Note: the PDK is modified. The flow below ran on ASAP7 with modified .lib files, in which the cells' delays, pin capacitances and power were randomly rescaled. The results are therefore not those of the original ASAP7. The other PDK files (.lef, .gds, wire RC) are unchanged.

File: src/rtl/stream_rr_arbiter.sv
// stream_rr_arbiter: round-robin merge of valid/ready streams with optional burst lock and a registered output.
module stream_rr_arbiter #(
  parameter int DATA_WIDTH = 8,
  parameter int NUM_REQ = 4,
  parameter int BURST = 1,
  localparam int ID_WIDTH = $clog2(NUM_REQ)
) (
  input  logic                          clk,
  input  logic                          rstn,
  input  logic [NUM_REQ*DATA_WIDTH-1:0] in_data,
  input  logic [NUM_REQ-1:0]            in_valid,
  output logic [NUM_REQ-1:0]            in_ready,
  output logic [DATA_WIDTH-1:0]         out_data,
  output logic [ID_WIDTH-1:0]           out_id,
  output logic                          out_valid,
  input  logic                          out_ready,
  input  logic                          clear
);
  localparam int BW = $clog2(BURST + 1);
  logic [ID_WIDTH-1:0] ptr, owner, rr_sel, sel, idx, next_ptr;
  logic [BW-1:0] beats, next_beats;
  logic owner_valid, rr_found, burst_hit, load_en, grant;
  logic [DATA_WIDTH-1:0] sel_data;
  always_comb begin
    rr_sel = '0;
    rr_found = 1'b0;
    idx = '0;
    for (int k = NUM_REQ - 1; k >= 0; k--) begin
      idx = ID_WIDTH'((int'(ptr) + k) % NUM_REQ);
      if (in_valid[idx]) begin
        rr_found = 1'b1;
        rr_sel = idx;
      end
    end
  end
  assign load_en = !out_valid || out_ready;
  assign burst_hit = owner_valid && in_valid[owner] && (beats < BW'(BURST));
  assign grant = rstn && load_en && !clear && (burst_hit || rr_found);
  assign sel = burst_hit ? owner : rr_sel;
  assign in_ready = grant ? (NUM_REQ'(1) << sel) : '0;
  assign sel_data = in_data[int'(sel)*DATA_WIDTH +: DATA_WIDTH];
  assign next_beats = (owner_valid && owner == sel) ? beats + 1'b1 : BW'(1);
  assign next_ptr = (sel == ID_WIDTH'(NUM_REQ - 1)) ? '0 : sel + 1'b1;
  always_ff @(posedge clk or negedge rstn) begin
    if (!rstn) begin
      out_valid <= 1'b0;
      out_data <= '0;
      out_id <= '0;
      ptr <= '0;
      owner_valid <= 1'b0;
      owner <= '0;
      beats <= '0;
    end else if (clear) begin
      out_valid <= 1'b0;
      ptr <= '0;
      owner_valid <= 1'b0;
      beats <= '0;
    end else if (grant) begin
      out_data <= sel_data;
      out_id <= sel;
      out_valid <= 1'b1;
      ptr <= next_ptr;
      owner <= sel;
      beats <= next_beats;
      owner_valid <= next_beats != BW'(BURST);
    end else if (load_en) begin
      // register drained (or empty); an idle owner loses its lock
      out_valid <= 1'b0;
      if (owner_valid && !in_valid[owner]) owner_valid <= 1'b0;
    end
  end
endmodule

File: config.mk
export PLATFORM = asap7
export DESIGN_NAME = stream_rr_arbiter
export DESIGN_NICKNAME = d
export VERILOG_FILES = /design/src/rtl/stream_rr_arbiter.sv
export SDC_FILE = /design/constraint.sdc
export NUM_CORES = 1
export LEC_CHECK = 0
export BUFFER_PORTS_ARGS = -buffer_cell BUFx4_ASAP7_75t_R
export CORE_UTILIZATION = 45
export CORNER = TC
export DETAILED_ROUTE_END_ITERATION = 10
export HOLD_SLACK_MARGIN = 12.0
export PLACE_DENSITY_LB_ADDON = 0.1
export SLEW_MARGIN = 15
export SYNTH_ARGS = -nofsm -noshare
export SYNTH_HDL_FRONTEND = slang
export SYNTH_SLANG_ARGS = --single-unit
export TC_NLDM_LIB_FILES = /design/modified/asap7sc7p5t_AO_RVT_TT_nldm_211120.lib /design/modified/asap7sc7p5t_INVBUF_RVT_TT_nldm_220122.lib /design/modified/asap7sc7p5t_OA_RVT_TT_nldm_211120.lib /design/modified/asap7sc7p5t_SIMPLE_RVT_TT_nldm_211120.lib /design/modified/asap7sc7p5t_SEQ_RVT_TT_nldm_220123.lib
File: constraint.sdc
# times in ps, capacitances in fF
create_clock -name clk -period 709 [get_ports clk]
set_input_delay 141.8 -clock clk [delete_from_list [all_inputs] [get_ports clk]]
set_output_delay 141.8 -clock clk [all_outputs]
set_load 2 [all_outputs]
File: asap7_excerpts/config.mk
# Some lines of asap7/config.mk
# The design's config.mk overrides what is set with ?=.
export DONT_USE_CELLS          = *x1p*_ASAP7* *xp*_ASAP7*
export DONT_USE_CELLS          += SDF* ICG*
export MIN_ROUTING_LAYER       ?= M2
export MIN_CLK_ROUTING_LAYER   ?= M4
export MAX_ROUTING_LAYER       ?= M7
File: asap7_excerpts/tech.lef
# Some lines of asap7/lef/asap7_tech_1x_201209.lef
LAYER M1
  TYPE ROUTING ;
  DIRECTION VERTICAL ;
  PITCH 0.036 ;
  WIDTH 0.018 ;
END M1
LAYER M2
  TYPE ROUTING ;
  DIRECTION HORIZONTAL ;
  WIDTH 0.018 ;
  PITCH 0.045 0.036 ;
END M2
LAYER M3
  TYPE ROUTING ;
  DIRECTION VERTICAL ;
  PITCH 0.036 ;
  WIDTH 0.018 ;
END M3
LAYER M4
  TYPE ROUTING ;
  DIRECTION HORIZONTAL ;
  PITCH 0.048 ;
  WIDTH 0.024 ;
END M4
LAYER M5
  TYPE ROUTING ;
  DIRECTION VERTICAL ;
  PITCH 0.048 ;
  WIDTH 0.024 ;
END M5
LAYER M6
  TYPE ROUTING ;
  DIRECTION HORIZONTAL ;
  PITCH 0.064 ;
  WIDTH 0.032 ;
END M6
LAYER M7
  TYPE ROUTING ;
  DIRECTION VERTICAL ;
  PITCH 0.064 ;
  WIDTH 0.032 ;
  TYPE ROUTING ;
  DIRECTION VERTICAL ;
END M7
# Some lines of asap7/lef/asap7sc7p5t_28_R_1x_220121a.lef
SITE asap7sc7p5t
  CLASS CORE ;
  SIZE 0.054 BY 0.270 ;
END asap7sc7p5t
File: asap7_excerpts/setRC.tcl
# Some lines of asap7/setRC.tcl
# kohm/um and fF/um, for estimates until the routed wires are extracted.
set_layer_rc -layer M2 -resistance 4.62311E-02 -capacitance 1.84542E-01
set_layer_rc -layer M3 -resistance 3.63251E-02 -capacitance 1.53955E-01
set_layer_rc -layer M4 -resistance 2.03083E-02 -capacitance 1.89434E-01
set_layer_rc -layer M5 -resistance 1.93005E-02 -capacitance 1.71593E-01
set_layer_rc -layer M6 -resistance 1.18619E-02 -capacitance 1.76146E-01
set_layer_rc -layer M7 -resistance 1.25311E-02 -capacitance 1.47030E-01
set_wire_rc -signal -resistance 3.23151E-02 -capacitance 1.73323E-01
set_wire_rc -clock -resistance 5.13971E-02 -capacitance 1.44549E-01
File: asap7_excerpts/modified/cells.lib
/* modified .lib (not the original values) */
/* Excerpt of the modified library that the flow read. It holds, for a selection of cell families,
   the type with the most instances after synthesis of run 1. It also covers part of the worst setup
   path after synthesis of run 1. Some of that path's arcs have their delay table, with only the
   index points near the path's slews and loads. Where several tables fit an arc's edges, the
   slowest sets its delay; tables that set no delay on this path are left out. Further tables are
   examples, with their first few index points only. Units and nominal conditions, the same in each
   file, are given once. Everything else is left out. */
/* /design/modified/asap7sc7p5t_AO_RVT_TT_nldm_211120.lib (modified) */
library (asap7sc7p5t_AO_RVT_TT_nldm_211120) {
  delay_model : table_lookup;
  capacitive_load_unit (1,ff);
  leakage_power_unit : "1pW";
  time_unit : "1ps";
  voltage_unit : "1V";
  nom_voltage : 0.7;
  lu_table_template (delay_template_7x7_x1) {
    variable_1 : input_net_transition;
    variable_2 : total_output_net_capacitance;
  }
  power_lut_template (power_template_7x7_x1) {
    variable_1 : input_transition_time;
    variable_2 : total_output_net_capacitance;
  }
  cell (AO21x1_ASAP7_75t_R) {
    area : 0.08748;
    leakage_power () {
      value : 139.533;
    }
    pin (Y) {
      direction : output;
      function : "(A1 * A2) + (B)";
      internal_power () {
        related_pin : "B";
        when : "(!A1 * !A2)";
        rise_power (power_template_7x7_x1) {
          index_1 ("5, 10, 20");
          index_2 ("0.72, 1.44, 2.88");
          values ( \
            "0.0616539, 0.0641269, 0.0661515", \
            "0.0591163, 0.0614496, 0.0635486", \
            "0.05663, 0.0585964, 0.0612452" \
          );
        }
      }
    }
    pin (A1) {
      direction : input;
      capacitance : 0.528224;
    }
    pin (A2) {
      direction : input;
      capacitance : 0.541519;
    }
    pin (B) {
      direction : input;
      capacitance : 0.5422;
    }
  }
  cell (AO22x2_ASAP7_75t_R) {
    area : 0.1458;
    pin (Y) {
      direction : output;
      function : "(A1 * A2) + (B1 * B2)";
      timing () {
        related_pin : "B1";
        timing_sense : positive_unate;
        timing_type : combinational;
        when : "(!A1 * A2 * B2)";
        cell_fall (delay_template_7x7_x1) {
          index_1 ("10, 20, 40");
          index_2 ("1.44, 2.88");
          values ( \
            "49.4419, 55.7089", \
            "54.7165, 61.0091", \
            "66.6499, 72.9726" \
          );
        }
      }
    }
    pin (A1) {
      direction : input;
      capacitance : 0.484684;
    }
    pin (A2) {
      direction : input;
      capacitance : 0.530744;
    }
    pin (B1) {
      direction : input;
      capacitance : 0.518804;
    }
    pin (B2) {
      direction : input;
      capacitance : 0.555646;
    }
  }
}
/* /design/modified/asap7sc7p5t_INVBUF_RVT_TT_nldm_220122.lib (modified) */
library (asap7sc7p5t_INVBUF_RVT_TT_nldm_211120) {
  lu_table_template (delay_template_7x7_x1) {
    variable_1 : input_net_transition;
    variable_2 : total_output_net_capacitance;
  }
  cell (BUFx6f_ASAP7_75t_R) {
    area : 0.1458;
    leakage_power () {
      value : 282.398;
    }
    pin (Y) {
      direction : output;
      function : "A";
      timing () {
        related_pin : "A";
        timing_sense : positive_unate;
        timing_type : combinational;
        cell_fall (delay_template_7x7_x1) {
          index_1 ("5, 10, 20, 40");
          index_2 ("2.88, 5.76, 11.52");
          values ( \
            "29.1747, 33.3119, 40.2299", \
            "32.5419, 36.6826, 43.6146", \
            "39.1191, 43.2012, 50.1339", \
            "50.1836, 54.4682, 61.6418" \
          );
        }
      }
    }
    pin (A) {
      direction : input;
      capacitance : 1.01041;
    }
  }
  cell (INVx1_ASAP7_75t_R) {
    area : 0.04374;
    leakage_power () {
      value : 35.8112;
    }
    pin (Y) {
      direction : output;
      function : "!A";
      timing () {
        related_pin : "A";
        timing_sense : negative_unate;
        timing_type : combinational;
        cell_rise (delay_template_7x7_x1) {
          index_1 ("5, 10");
          index_2 ("0.72, 1.44");
          values ( \
            "9.73908, 13.8762", \
            "12.2661, 16.3784" \
          );
        }
      }
    }
    pin (A) {
      direction : input;
      capacitance : 0.650924;
    }
  }
}
/* /design/modified/asap7sc7p5t_OA_RVT_TT_nldm_211120.lib (modified) */
library (asap7sc7p5t_OA_RVT_TT_nldm_211120) {
  lu_table_template (delay_template_7x7_x1) {
    variable_1 : input_net_transition;
    variable_2 : total_output_net_capacitance;
  }
  power_lut_template (power_template_7x7_x1) {
    variable_1 : input_transition_time;
    variable_2 : total_output_net_capacitance;
  }
  cell (OA211x2_ASAP7_75t_R) {
    area : 0.11664;
    leakage_power () {
      value : 125.172;
    }
    pin (Y) {
      direction : output;
      function : "(A1 * B * C) + (A2 * B * C)";
      timing () {
        related_pin : "A1";
        timing_sense : positive_unate;
        timing_type : combinational;
        cell_rise (delay_template_7x7_x1) {
          index_1 ("5, 10, 20");
          index_2 ("1.44, 2.88");
          values ( \
            "37.2504, 43.1786", \
            "39.2455, 45.1811", \
            "43.628, 49.5422" \
          );
        }
      }
      internal_power () {
        related_pin : "C";
        when : "(!A1 * A2 * B)";
        rise_power (power_template_7x7_x1) {
          index_1 ("5, 10, 20");
          index_2 ("1.44, 2.88");
          values ( \
            "0.122242, 0.126257", \
            "0.120962, 0.125068", \
            "0.12005, 0.123841" \
          );
        }
      }
    }
    pin (A1) {
      direction : input;
      capacitance : 0.497854;
    }
    pin (A2) {
      direction : input;
      capacitance : 0.527246;
    }
    pin (B) {
      direction : input;
      capacitance : 0.401688;
    }
    pin (C) {
      direction : input;
      capacitance : 0.412543;
    }
  }
}
/* /design/modified/asap7sc7p5t_SIMPLE_RVT_TT_nldm_211120.lib (modified) */
library (asap7sc7p5t_SIMPLE_RVT_TT_nldm_211120) {
  lu_table_template (delay_template_7x7_x1) {
    variable_1 : input_net_transition;
    variable_2 : total_output_net_capacitance;
  }
  cell (AND2x2_ASAP7_75t_R) {
    area : 0.08748;
    leakage_power () {
      value : 154.28;
    }
    pin (Y) {
      direction : output;
      function : "(A * B)";
      timing () {
        related_pin : "B";
        timing_sense : positive_unate;
        timing_type : combinational;
        cell_fall (delay_template_7x7_x1) {
          index_1 ("10, 20, 40");
          index_2 ("1.44, 2.88");
          values ( \
            "26.2863, 30.2381", \
            "30.9531, 34.8792", \
            "39.1574, 43.2198" \
          );
        }
      }
    }
    pin (A) {
      direction : input;
      capacitance : 0.473659;
    }
    pin (B) {
      direction : input;
      capacitance : 0.515796;
    }
  }
  cell (NAND2x1_ASAP7_75t_R) {
    area : 0.08748;
    leakage_power () {
      value : 92.1479;
    }
    pin (Y) {
      direction : output;
      function : "(!A) + (!B)";
      timing () {
        related_pin : "A";
        timing_sense : negative_unate;
        timing_type : combinational;
        cell_rise (delay_template_7x7_x1) {
          index_1 ("5, 10, 20");
          index_2 ("0.72, 1.44, 2.88");
          values ( \
            "12.6601, 16.2764, 23.3298", \
            "14.7528, 18.4879, 25.5178", \
            "19.2159, 22.8805, 29.9975" \
          );
        }
      }
    }
    pin (A) {
      direction : input;
      capacitance : 0.960478;
    }
    pin (B) {
      direction : input;
      capacitance : 0.960621;
    }
  }
  cell (NOR2x1_ASAP7_75t_R) {
    area : 0.08748;
    leakage_power () {
      value : 53.3408;
    }
    pin (Y) {
      direction : output;
      function : "(!A * !B)";
      timing () {
        related_pin : "B";
        timing_sense : negative_unate;
        timing_type : combinational;
        cell_rise (delay_template_7x7_x1) {
          index_1 ("10, 20, 40");
          index_2 ("1.44, 2.88");
          values ( \
            "19.8579, 28.6609", \
            "24.6873, 33.7319", \
            "31.8457, 43.4625" \
          );
        }
      }
    }
    pin (A) {
      direction : input;
      capacitance : 0.821115;
    }
    pin (B) {
      direction : input;
      capacitance : 0.834088;
    }
  }
  cell (OR2x2_ASAP7_75t_R) {
    area : 0.08748;
    pin (Y) {
      direction : output;
      function : "(A) + (B)";
      timing () {
        related_pin : "A";
        timing_sense : positive_unate;
        timing_type : combinational;
        cell_fall (delay_template_7x7_x1) {
          index_1 ("20, 40");
          index_2 ("1.44, 2.88, 5.76");
          values ( \
            "42.813, 48.1912, 57.1188", \
            "50.1095, 55.5331, 64.5589" \
          );
        }
      }
    }
    pin (A) {
      direction : input;
      capacitance : 0.471247;
    }
    pin (B) {
      direction : input;
      capacitance : 0.484311;
    }
  }
  cell (OR3x1_ASAP7_75t_R) {
    area : 0.08748;
    leakage_power () {
      value : 73.102;
    }
    pin (Y) {
      direction : output;
      function : "(A) + (B) + (C)";
    }
    pin (A) {
      direction : input;
      capacitance : 0.550103;
    }
    pin (B) {
      direction : input;
      capacitance : 0.514348;
    }
    pin (C) {
      direction : input;
      capacitance : 0.514614;
    }
  }
  cell (TIEHIx1_ASAP7_75t_R) {
    area : 0.04374;
    leakage_power () {
      value : 1.15742;
    }
    pin (H) {
      direction : output;
      function : "1";
    }
  }
  cell (XNOR2x2_ASAP7_75t_R) {
    area : 0.16038;
    leakage_power () {
      value : 186.864;
    }
    pin (Y) {
      direction : output;
      function : "(A * B) + (!A * !B)";
      timing () {
        related_pin : "A";
        timing_sense : positive_unate;
        timing_type : combinational;
        when : "B";
        cell_rise (delay_template_7x7_x1) {
          index_1 ("5, 10, 20");
          index_2 ("1.44, 2.88, 5.76");
          values ( \
            "23.9082, 27.943, 34.8722", \
            "25.1688, 29.2031, 36.1336", \
            "27.6232, 31.6442, 38.5489" \
          );
        }
      }
    }
    pin (A) {
      direction : input;
      capacitance : 0.81703;
    }
    pin (B) {
      direction : input;
      capacitance : 0.789892;
    }
  }
}
/* /design/modified/asap7sc7p5t_SEQ_RVT_TT_nldm_220123.lib (modified) */
library (asap7sc7p5t_SEQ_RVT_TT_nldm_220123) {
  lu_table_template (delay_template_7x7) {
    variable_1 : input_net_transition;
    variable_2 : total_output_net_capacitance;
  }
  power_lut_template (passive_power_template_7x1) {
    variable_1 : input_transition_time;
  }
  cell (DFFASRHQNx1_ASAP7_75t_R) {
    area : 0.37908;
    leakage_power () {
      value : 184.675;
    }
    pin (QN) {
      direction : output;
      function : "IQN";
      timing () {
        related_pin : "CLK";
        timing_sense : non_unate;
        timing_type : rising_edge;
        cell_rise (delay_template_7x7) {
          index_1 ("5, 10");
          index_2 ("0.72, 1.44");
          values ( \
            "70.7747, 77.9322", \
            "73.1548, 80.3099" \
          );
        }
      }
    }
    pin (CLK) {
      direction : input;
      capacitance : 0.490673;
      internal_power () {
        when : "(!D * !RESETN * !SETN * !QN)";
        rise_power (passive_power_template_7x1) {
          index_1 ("5, 10");
          values ( \
            "0.205601, 0.203363" \
          );
        }
      }
    }
    pin (D) {
      direction : input;
      capacitance : 0.59538;
    }
    pin (RESETN) {
      direction : input;
      capacitance : 0.784177;
    }
    pin (SETN) {
      direction : input;
      capacitance : 1.14422;
    }
    ff (IQN,IQNN) {
      clear : "!SETN";
      clocked_on : "CLK";
      next_state : "!D";
      preset : "!RESETN";
    }
  }
}
(results with the modified .lib)
== After elaboration in Yosys (flattened, before gate mapping) ==
Cells that the tools add are included.

* Register bits: 15
* Output and inout bits: 15

* $add $sub $neg: 5
* Order comparisons: 6
* Equality and inequality tests: 2
* Shift operators: 2
* Mux-type cells: 33
* Bitwise operators: 2
* Reductions and logical operators: 17

{| class="wikitable"
|+ Operators with widths
! kind !! count
|-
| 32-bit by 6-bit indexed part select with 8-bit output || 1
|-
| 1-bit 2-to-1 mux || 19
|-
| 2-bit 2-to-1 mux || 8
|-
| 2-bit by 3-bit < comparator with 1-bit output, second input constant || 5
|-
| 1-bit binary-select mux with 2-bit select || 5
|-
| 1-bit logical AND || 7
|-
| 3-bit nonzero test || 2
|-
| 2-bit by 1-bit adder with 2-bit output, second input constant || 2
|-
| 2-bit adder, second input constant || 2
|-
| 4-bit 2-to-1 mux || 1
|-
| 2-bit AND reduction || 2
|-
| 1-bit by 2-bit << shifter with 4-bit output, first input constant || 1
|-
| 1-bit zero test || 3
|-
| 2-bit == test || 1
|-
| 2-bit == test, second input constant || 1
|-
| 1-bit logical OR || 2
|-
| 1-bit NOT || 2
|-
| 2-bit nonzero test || 1
|-
| 1-bit adder, second input constant || 1
|-
| 1-bit < comparator, second input constant || 1
|}

== Longest topological paths before layout ==
Gate-level depths: netlist of run 1.

* Word-level depth: 14
* Depth in mapped cells: 9
* Mapped depth without buffers: 6

== Least setup slack after synthesis of run 1 ==
Ideal clock, no wire load.

* Path type: input -> output
* Start point: input port in_valid[0]
* End point: output port in_ready[2]
* Data arrival time: 532.2 ps
* Setup slack: 35.0 ps
* Stages: 9
* Path through: BUFx6f > AND2x2 > AO21x2 > AO22x2 > BUFx6f > AO22x2 > OR2x2 > BUFx6f > NOR2x1

* Longest elaborated chain between the ends: 9
* Elaborated cells on any way between the ends: 25
* Those cells by class: shift (1); mux (20); reduce/logical (4)

{| class="wikitable"
|+ Ends and longest elaborated chain
! what !! line !! source
|-
| start, declared || 11 || <nowiki>input logic [NUM_REQ-1:0] in_valid,</nowiki>
|-
| 1-bit binary-select mux with 2-bit select || 30 || <nowiki>if (in_valid[idx]) begin</nowiki>
|-
| 1-bit 2-to-1 mux (implied by the code) || 30 ||
|-
| 2-bit 2-to-1 mux / 1-bit 2-to-1 mux (equally long branches) (4 in series) || 30 ||
|-
| 2-bit 2-to-1 mux / 1-bit logical OR (equally long branches) || 39, 38 ||
|-
| 1-bit by 2-bit << shifter with 4-bit output / 1-bit logical AND (equally long branches) || 40, 38 ||
|-
| 4-bit 2-to-1 mux * || 40 || <nowiki>assign in_ready = grant ? (NUM_REQ'(1) << sel) : '0;</nowiki>
|-
| end, declared || 12 || <nowiki>output logic [NUM_REQ-1:0] in_ready,</nowiki>
|}

Every way passes the cells marked *; elsewhere a longest branch is shown, timed or not. The select of a mux whose other input is x is not followed.

== Worst setup path in the final report of run 1 ==
* Start point: register owner[1]
* End point: output port in_ready[1]

* Longest elaborated chain between the ends: 7
* Elaborated cells on any way between the ends: 9
* Those cells by class: shift (1); mux (4); reduce/logical (4)

{| class="wikitable"
|+ Ends and longest elaborated chain
! what !! line !! source
|-
| start, declared || 20 || <nowiki>logic [ID_WIDTH-1:0] ptr, owner, rr_sel, sel, idx, next_ptr;</nowiki>
|-
| start signal, assigned || 63 || <nowiki>owner <= sel;</nowiki>
|-
| 1-bit binary-select mux with 2-bit select || 37 || <nowiki>assign burst_hit = owner_valid && in_valid[owner] && (beats < BW'(BURST));</nowiki>
|-
| 1-bit 2-to-1 mux (implied by the code) || 37 ||
|-
| 1-bit logical AND (2 in series) || 37 ||
|-
| 2-bit 2-to-1 mux / 1-bit logical OR (equally long branches) || 39, 38 ||
|-
| 1-bit by 2-bit << shifter with 4-bit output / 1-bit logical AND (equally long branches) || 40, 38 ||
|-
| 4-bit 2-to-1 mux * || 40 ||
|}

Marks and branches as above.

== The excerpt's cells in the synthesized netlist of run 1 ==
{| class="wikitable"
|+ Cells by type
! cell !! count !! total area (sq um)
|-
| AO21x1 || 21 || 1.837
|-
| INVx1 || 19 || 0.831
|-
| OA211x2 || 17 || 1.983
|-
| DFFASRHQNx1 || 15 || 5.686
|-
| AND2x2 || 7 || 0.612
|-
| BUFx6f || 5 || 0.729
|-
| NAND2x1 || 5 || 0.437
|-
| NOR2x1 || 5 || 0.437
|-
| OR3x1 || 4 || 0.350
|-
| XNOR2x2 || 2 || 0.321
|-
| AO22x2 || 2 || 0.292
|-
| OR2x2 || 1 || 0.087
|-
| TIEHIx1 || 1 || 0.044
|-
| other types (17) || 45 || 5.497
|-
| all cells || 149 || 19.144
|}

== Slew, load and delay along the worst setup path after synthesis of run 1 ==
Ideal clock, no wire load.

* Path type: input -> output
* Input arrival: 141.8 ps

{| class="wikitable"
|+ Arc by arc
! cell !! pins !! edge in and out !! input transition (ps) !! fanout !! load capacitance (fF) !! arc delay (ps)
|-
| BUFx6f || A->Y || fall->fall || 0.0 || 7 || 4.93 || 28.7
|-
| AND2x2 || B->Y || fall->fall || 18.9 || 1 || 0.54 || 28.0
|-
| AO21x2 || B->Y || fall->fall || 11.8 || 4 || 2.79 || 54.3
|-
| AO22x2 || B1->Y || fall->fall || 29.2 || 1 || 1.01 || 58.3
|-
| BUFx6f || A->Y || fall->fall || 18.6 || 10 || 5.98 || 42.5
|-
| AO22x2 || A2->Y || fall->fall || 21.4 || 5 || 3.37 || 62.0
|-
| OR2x2 || A->Y || fall->fall || 33.9 || 1 || 1.01 || 46.3
|-
| BUFx6f || A->Y || fall->fall || 16.1 || 10 || 6.26 || 41.2
|-
| NOR2x1 || B->Y || fall->rise || 21.9 || 1 || 2.00 || 29.0
|}

* Data arrival time: 532.2 ps
* Required time: 567.2 ps
* Setup slack: 35.0 ps

(results with the modified .lib)
==> flow_summary.toml, run 1 <==
[setup_path]
rrSetupSlack_ps = 168
crit_required_ps = 567
r2r_cells = 8
start_kind = "flip-flop"
crit_slowest_cell = "DFFASRHQNx1"
r2r_end = "out_data[5]"
cp_cell_sequence = "AND2x2 -> AO21x2 -> AO22x2 -> AO22x2 -> BUFx3 -> AND3x1 -> BUFx4"
cp_top_family = "compound AO/OA/AOI/OAI gates"
cpPeakStageDelay_ps = 116
path_buf_inv = 2
cp_max_fo = 4
cpMostUsedCell = "AO22x2"
worstPathArrival_ps = 546
r2r-start = "ptr[1]"
worstSetupPathType = "flip-flop to output port"
worstSetupEndpointType = "output port"

[clocking]
clk_path_buf_depth = 2
cts.sinks = 15
cts_made_buffers = 3
clockRootBuffer = "BUFx2"
clkTransAtPathRegs_ps = 58
cts_max_level = 1
cts-hold-fix-buffers = 0
tritoncts = "done"
clock_latency_ps = 85

[drt]
num_vias = 1788
route.detailed.drc = 0
wl_um = 469
vias_per_cell = 6.70
wl_m3_um = 212
wl_m4_um = 68
ant_nets = 0
dr.pass1.iters = 4
wl_m2_um = 153
drtIter0Drc = 48
drt-wirelength-per-cell_um = 1.76

[yosys]
ys_seq_area_share_pct = 29.7
netlist_area_um2 = 19.1
synthCells = 149
synth.yosys.warnings = 1
syn_avg_cell_area_um2 = 0.128
synth_seq_cells = 15
ys_types = 30

[cells_and_area]
drive_above_1_share_pct = 55.7
diodes = 0
area_growth_pct = 38.8
final_common_cell = "BUFx4"
layout_common_cells = "BUFx4 (52), AO21x1 (21), INVx1 (19)"
fin_nets = 262
fillers = 247

[sta]
fin_tns_setup_ps = 0
finClkSkew_ps = 6.84
fmax_mhz = 1450
setup_viol = 0
final-max-slew-violation-count = 0
min_period_ps = 688
finalHoldViolCount = 0
slew_headroom_pct = 72.4
rsz0062_at_grt = "false"
fin_crit_sh_pct = 97.0
worst_pin_slew_ps = 88.3
setup_ws_ps = 21.5

[global_route]
grt_pass1_wl_um = 733
grt_pass1_vias = 1689
track_usage_pct = 8.15
grt_overflow_total = 0
grt_max_degree = 18

[die]
ios = 55
die_area_um2 = 72.6
coreArea_um2 = 40.2
rows = 23
die_h_um = 8.52
start_util_pct = 47.6
die_x_um = 8.52

[placement]
preCtsSetupSlack_ps = 20.8
io_buffers = 54
gp_congestion = 0.508
post-dp-hpwl_um = 372

[power]
power_density_mw_per_mm2 = 3390
p_leak_nw = 17.2
ir_drop_mv = 1.22

[job]
max_cap_violations = 0

[outcome]
status = "finished, final reports clean"

[hold_path]
hold_path_class = "input port to asynchronous set/reset pin"
==> metal layers <==
layer / vias up / part of all wire (%) / GRT usage [%]
M1: 671 / - / -
M2: 928 / 33 / 17.7
M3: 157 / 45 / 15.4
M4: 32 / 14 / 3.31
M5: 0 / 7.5 / 3.66
M6: 0 / 0 / 0
M7: - / 0 / 0
==> metrics by stage <==
step | instances | power (mW) | util (%) | hold slack, ps | area [um^2]
floorplan | 163 | 0.0643 | - | 94.9 | 19.8
global placement | 255 | 0.0760 | 63.5 | 100 | 25.6
detailed placement | 255 | 0.0769 | 63.5 | 103 | 25.6
CTS | 261 | 0.0884 | 64.6 | 59.7 | 26.0
global route | 267 | 0.0940 | 66.0 | 58.1 | 26.6
finish | 267 | 0.0900 | 66.0 | 60.3 | 26.6
==> worst max-delay path by stage <==
| stage | from | endpoint | slack (ps) | cells past startpoint |
|---|---|---|---|---|
| finish | owner[1] | in_ready[1] | 21 | 7 |
| CTS | ptr[1] | in_ready[3] | 1 | 7 |
| floorplan | in_valid[0] | in_ready[2] | 35 | 9 |
| global route | owner[1] | in_ready[1] | 5 | 7 |
| global placement | in_valid[3] | in_ready[3] | 27 | 8 |
| detailed placement | in_valid[0] | in_ready[3] | 21 | 8 |
==> final cells by class <==
cell class	count	area, um^2	area share (%)
clock buffer	3	0.219	0.823
inverter	21	0.948	3.57
sequential	15	5.69	21.4
timing repair buffer	68	6.77	25.5
multi-input combinational	98	10.9	41.0
tap	46	1.34	5.05
clock inverter	1	0.0583	0.220
tie	15	0.656	2.47
==> cell families after synthesis <==
family | after synthesis | synth area share (%)
and+or+nand+nor | 31 | 14.7
AOI/OAI and AO/OA | 65 | 40.5
other | 1 | 0.228
DFF | 15 | 29.7
xor gates and xnor gates | 2 | 1.68
buffers and inverters | 35 | 13.2
==> flip-flops by register name, indices dropped and copies added (netlist names) <==
| signal | cells |
|---|---|
| out_valid | 1 |
| out_data | 8 |
| owner_valid | 1 |
| beats | 1 |
| ptr | 2 |
| owner | 2 |
==> synth_stat cells (all sizes together) <==
| library cell | n | area (um^2) |
|---|---|---|
| AOI21 | 4 | 0.467 |
| OR2 | 2 | 0.204 |
| TIEHI | 1 | 0.0437 |
| AO33 | 1 | 0.146 |
| INV | 21 | 0.948 |
| DFFASRHQN | 15 | 5.69 |
| OAI21 | 3 | 0.350 |
| AOI221 | 1 | 0.204 |
| AND2 | 7 | 0.612 |
| OA21 | 5 | 0.510 |
| OR3 | 4 | 0.350 |
| XNOR2 | 2 | 0.321 |
| AND3 | 5 | 0.437 |
| OA211 | 17 | 1.98 |
| AO22 | 2 | 0.292 |
| AND4 | 1 | 0.102 |
| NAND2 | 5 | 0.437 |
| OA222 | 8 | 1.40 |
| NOR2 | 5 | 0.437 |
| AO21 | 22 | 1.94 |
| OR4 | 2 | 0.233 |
| BUF | 14 | 1.57 |
| OA221 | 2 | 0.467 |
==> power by group <==
part / switching [mW] / internal, mW / leakage [nW]
registers: 0.00406 / 0.0234 / 1.70
clock network: 0.00899 / 0.00245 / 0.177
logic: 0.0281 / 0.0231 / 15.3
==> what timing repair did <==
action | in CTS | in global routing
setup buffers | 2 | 6
endpoints found under the setup margin | 2 | 2
pin swaps | 0 | 4
gates resized for setup | 0 | 2
Note: power is estimated with default switching activity, not from simulation.
==> run 2: changes to the inputs <==
--- a/config.mk
+++ b/config.mk
@@ -5,7 +5,7 @@
 export SDC_FILE = /design/constraint.sdc
 export NUM_CORES = 1
 export LEC_CHECK = 0
-export BUFFER_PORTS_ARGS = -buffer_cell BUFx4_ASAP7_75t_R
+export BUFFER_PORTS_ARGS = -buffer_cell BUFx2_ASAP7_75t_R
 export CORE_UTILIZATION = 45
 export CORNER = TC
 export DETAILED_ROUTE_END_ITERATION = 10
(results with the modified .lib)
==> flow_summary.toml, run 2 (synthesized netlist as in run 1, its figures left out) <==
[outcome]
status = "finished, final reports clean"

[drt]
drt-wirelength-per-cell_um = 1.75
dr.pass1.iters = 2
drtIter0Drc = 30
vias_per_cell = 6.55
wl_um = 464
ant_nets = 0
route.detailed.drc = 0
num_vias = 1735

[setup_path]
crit_required_ps = 567
worstSetupPathType = "flip-flop to output port"
start_kind = "flip-flop"
r2r-start = "owner[1]"
cp_top_family = "simple AND/OR/NAND/NOR gates"
cp_cell_sequence = "INVx2 -> OR4x2 -> OA221x2 -> AO22x2 -> OR2x2 -> NOR2x1 -> BUFx2"
cpPeakStageDelay_ps = 124
crit_slowest_cell = "DFFASRHQNx1"
cp-startpoint = "ptr[1]"
worstPathArrival_ps = 551
cp_max_fo = 5
path_buf_inv = 2
worstSetupEndpointType = "output port"

[cells_and_area]
multiInputGateArea_um2 = 10.9
reg_top3 = "out_data: 8 flops, owner: 2 flops, ptr: 2 flops"
layout_common_cells = "BUFx2 (57), AO21x1 (21), INVx1 (19)"
final_cells = 265
fillers = 249
drive_above_1_share_pct = 55.3
ff_latch_area_um2 = 5.69
top_register = "out_data"
area_growth_pct = 29.7
diodes = 0
final_cell_area_um2 = 24.8
final_common_cell = "BUFx2"
postLayoutCoreUtil_pct = 61.7
largest_reg_flops = 8
fin_nets = 260

[placement]
dp.cells = 256
post-dp-hpwl_um = 378
gp_congestion = 0.540
io_buffers = 54
preCtsSetupSlack_ps = 16.0
place_area_um2 = 24.1

[sta]
fin_crit_sh_pct = 97.8
worst_pin_slew_ps = 91.2
final-max-slew-violation-count = 0
setup_viol = 0
min_period_ps = 693
finalHoldViolCount = 0
slew_headroom_pct = 71.5
whs_ps = 91.0
fin_tns_setup_ps = 0
fmax_mhz = 1440
setup_ws_ps = 15.8
finClkSkew_ps = 5.80

[clocking]
clock_latency_ps = 83
cts-hold-fix-buffers = 0
tritoncts = "done"
cts.sinks = 15
clk_path_buf_depth = 2
clockRootBuffer = "BUFx2"
cts_made_buffers = 3
post_cts_resized = 0
clkTransAtPathRegs_ps = 51
cts_max_level = 1

[power]
power_density_mw_per_mm2 = 3460
power_frac_clock_pct = 13.4
p_leak_nw = 15.0
p_seq_share_pct = 31.9
ir_drop_mv = 1.04
p_comb_share_pct = 54.8
netSwitchingPower_mw = 0.0397
netSwitchingFraction_pct = 46.3
total_power_mw = 0.0858
internal_power_mw = 0.0461

[die]
ios = 55
coreArea_um2 = 40.2
rows = 23
die_h_um = 8.52
start_util_pct = 47.6
die_x_um = 8.52
die_area_um2 = 72.6

[hold_path]
hold_path_class = "input port to asynchronous set/reset pin"

[global_route]
grt_pass1_wl_um = 731
track_usage_pct = 8.21
grt_pass1_vias = 1707
grt_overflow_total = 0
grt_max_degree = 18

[job]
max_cap_violations = 0
-- run 2: area by class of cell --
| type | count | share of cell area, % |
|---|---|---|
| Clock buffer | 4 | 1.29 |
| Inverter | 21 | 3.82 |
| Multi-Input combinational cell | 98 | 43.9 |
| Sequential cell | 15 | 22.9 |
| Tap cell | 46 | 5.40 |
| Tie cell | 15 | 2.64 |
| Timing Repair Buffer | 66 | 20.1 |
-- run 2: what timing repair did --
action / CTS / global route
endpoints found under the setup margin: 2 / 2
hold endpoints to repair: 0 / 0
setup buffers: 2 / 3
pin swaps: 1 / 2
-- run 2: metal layers --
| metal | routed length, um | share of wire (%) | vias to the layer above | global-route usage (%) |
|---|---|---|---|---|
| M7 | 0 | 0 | - | 0 |
| M6 | 0 | 0 | 0 | 0 |
| M5 | 39 | 8.4 | 0 | 3.97 |
| M4 | 61 | 13 | 33 | 3.37 |
| M3 | 203 | 44 | 122 | 15.1 |
| M2 | 161 | 35 | 913 | 18.1 |
| M1 | - | - | 667 | - |
-- run 2: final timing paths --
kind	endpoint	slack, ps	depth (start not counted)
worst min-delay path	ptr[0]	91	2
worst max register to register	out_data[4]	159	8
worst min register to register	owner[0]	98	1
worst max-delay path	in_ready[3]	16	7
min in group clk	owner[0]	98	1
max in group asynchronous	owner[1]	582	2
-- run 2: power groups by stage --
stage          Sequential (mW)  Clock (mW)  Combinational, mW
3_5_place_dp            0.0285           0             0.0454
5_1_grt                 0.0277      0.0124             0.0501
3_3_place_gp            0.0284           0             0.0448
6_report                0.0274      0.0115             0.0470
4_1_cts                 0.0273      0.0116             0.0468
2_1_floorplan           0.0272           0             0.0370
-- run 2: worst register-to-register path, stage by stage, from the launching register on --
cell         delay [ps]
DFFASRHQNx1         114
AND2x2               45
AO21x2               55
AO22x2               68
BUFx3                50
BUFx3                57
OA211x2              57
AO21x1               46
OA221x2              58
==> run 3: changes to the inputs <==
--- a/config.mk
+++ b/config.mk
@@ -8,9 +8,11 @@
 export BUFFER_PORTS_ARGS = -buffer_cell BUFx2_ASAP7_75t_R
 export CORE_UTILIZATION = 45
 export CORNER = TC
+export CTS_CLUSTER_DIAMETER = 15
 export DETAILED_ROUTE_END_ITERATION = 10
 export HOLD_SLACK_MARGIN = 12.0
 export PLACE_DENSITY_LB_ADDON = 0.1
+export REMOVE_ABC_BUFFERS = 1
 export SLEW_MARGIN = 15
 export SYNTH_ARGS = -nofsm -noshare
 export SYNTH_HDL_FRONTEND = slang
(results with the modified .lib)
==> flow_summary.toml, run 3 (synthesized netlist as in run 1, its figures left out) <==
[cells_and_area]
drive_above_1_share_pct = 55.3
fillers = 245
final_cells = 265
diodes = 0
postLayoutCoreUtil_pct = 61.6
fin_nets = 260
layout_common_cells = "BUFx2 (56), AO21x1 (21), INVx1 (19)"
area_growth_pct = 29.5
final_common_cell = "BUFx2"
largest_reg_flops = 8
top_register = "out_data"
reg_top3 = "out_data: 8 flops, owner: 2 flops, ptr: 2 flops"
final_cell_area_um2 = 24.8

[setup_path]
worstPathArrival_ps = 553
worstSetupEndpointType = "output port"
cp_cell_sequence = "INVx2 -> OR4x2 -> OA221x2 -> AO22x2 -> OR2x2 -> NOR2x1 -> BUFx2"
worstSetupPathType = "flip-flop to output port"
rrSetupSlack_ps = 172
r2r-start = "owner[1]"
r2r_end = "out_data[6]"
start_kind = "flip-flop"
cp_max_fo = 5
cpPeakStageDelay_ps = 120
crit_slowest_cell = "DFFASRHQNx1"
cp-startpoint = "ptr[1]"
crit_required_ps = 567
r2r_cells = 7
endpoint = "in_ready[2]"

[drt]
num_vias = 1723
ant_nets = 0
dr.pass1.iters = 2
route.detailed.drc = 0
wl_um = 454
drtIter0Drc = 56
vias_per_cell = 6.50
drt-wirelength-per-cell_um = 1.71

[clocking]
tritoncts = "done"
cts.sinks = 15
clk_path_buf_depth = 2
clock_latency_ps = 85
clockRootBuffer = "BUFx2"
cts-hold-fix-buffers = 0
cts_max_level = 1
clkTransAtPathRegs_ps = 58
cts_made_buffers = 3

[die]
rows = 23
die_area_um2 = 72.6
coreArea_um2 = 40.2
start_util_pct = 47.6
ios = 55
die_x_um = 8.52
die_h_um = 8.52

[placement]
place_area_um2 = 24.2
gp_congestion = 0.567
post-dp-hpwl_um = 376
dp.cells = 258
io_buffers = 54
preCtsSetupSlack_ps = 27.7

[sta]
rsz0062_at_grt = "true"
slew_headroom_pct = 62.6
worst_pin_slew_ps = 120
fin_crit_sh_pct = 98.0
finalHoldViolCount = 0
finClkSkew_ps = 7.48
whs_ps = 87.1
min_period_ps = 695
setup_viol = 0
fin_tns_setup_ps = 0
final-max-slew-violation-count = 0
fmax_mhz = 1440
setup_ws_ps = 14.1

[outcome]
status = "finished, final reports clean"

[global_route]
track_usage_pct = 7.93
grt_max_degree = 18
grt_pass1_vias = 1680
grt_pass1_wl_um = 718
grt_overflow_total = 0

[power]
ir_drop_mv = 1.16
total_power_mw = 0.0854
p_leak_nw = 14.9
power_density_mw_per_mm2 = 3440

[hold_path]
hold_path_class = "input port to asynchronous set/reset pin"

[job]
max_cap_violations = 0
run 3: how the worst min path moves through the flow:
stage               depth (start not counted)      from        to
floorplan                                   1  owner[0]  owner[0]
global placement                            1  owner[0]  owner[0]
detailed placement                          1  owner[0]  owner[0]
CTS                                         2      rstn     beats
global route                                2      rstn     beats
finish                                      2      rstn     beats
run 3: timing repair:
action,4_1_cts,5_1_grt
gates resized for setup,0,1
setup buffers,2,1
pin swaps,0,1
setup endpoints to repair,2,2
run 3: report_power, final:
| part | leakage (nW) | switching, mW | internal (mW) |
|---|---|---|---|
| Combinational | 13.0 | 0.0276 | 0.0194 |
| Clock | 0.177 | 0.00890 | 0.00245 |
| Sequential | 1.70 | 0.00368 | 0.0234 |
run 3: worst max-delay path, delay by kind of cell (launching register included):
kind	cells	cell delay (ps)
and+or+nand+nor	3	153
buffers and inverters	2	79
DFF	1	120
AOI/OAI and AO/OA	2	117
run 3: area by class of cell:
type	count	area, um^2	area share, %
well taps	46	1.34	5.41
multi-input cells	98	10.9	43.9
clock buffers	3	0.219	0.882
flip-flops and latches	15	5.69	22.9
clock inverters	1	0.0583	0.235
repair buffers	66	5.00	20.2
tie cells	15	0.656	2.65
inverters	21	0.948	3.82
run 3: routing by layer:
metal / part of all wire [%] / global-route usage (%) / wire [um]
M7: 0 / 0 / 0
M6: 0 / 0 / 0
M5: 10 / 4.40 / 47
M4: 9.5 / 2.84 / 43
M3: 46 / 15.9 / 208
M2: 34 / 15.8 / 154
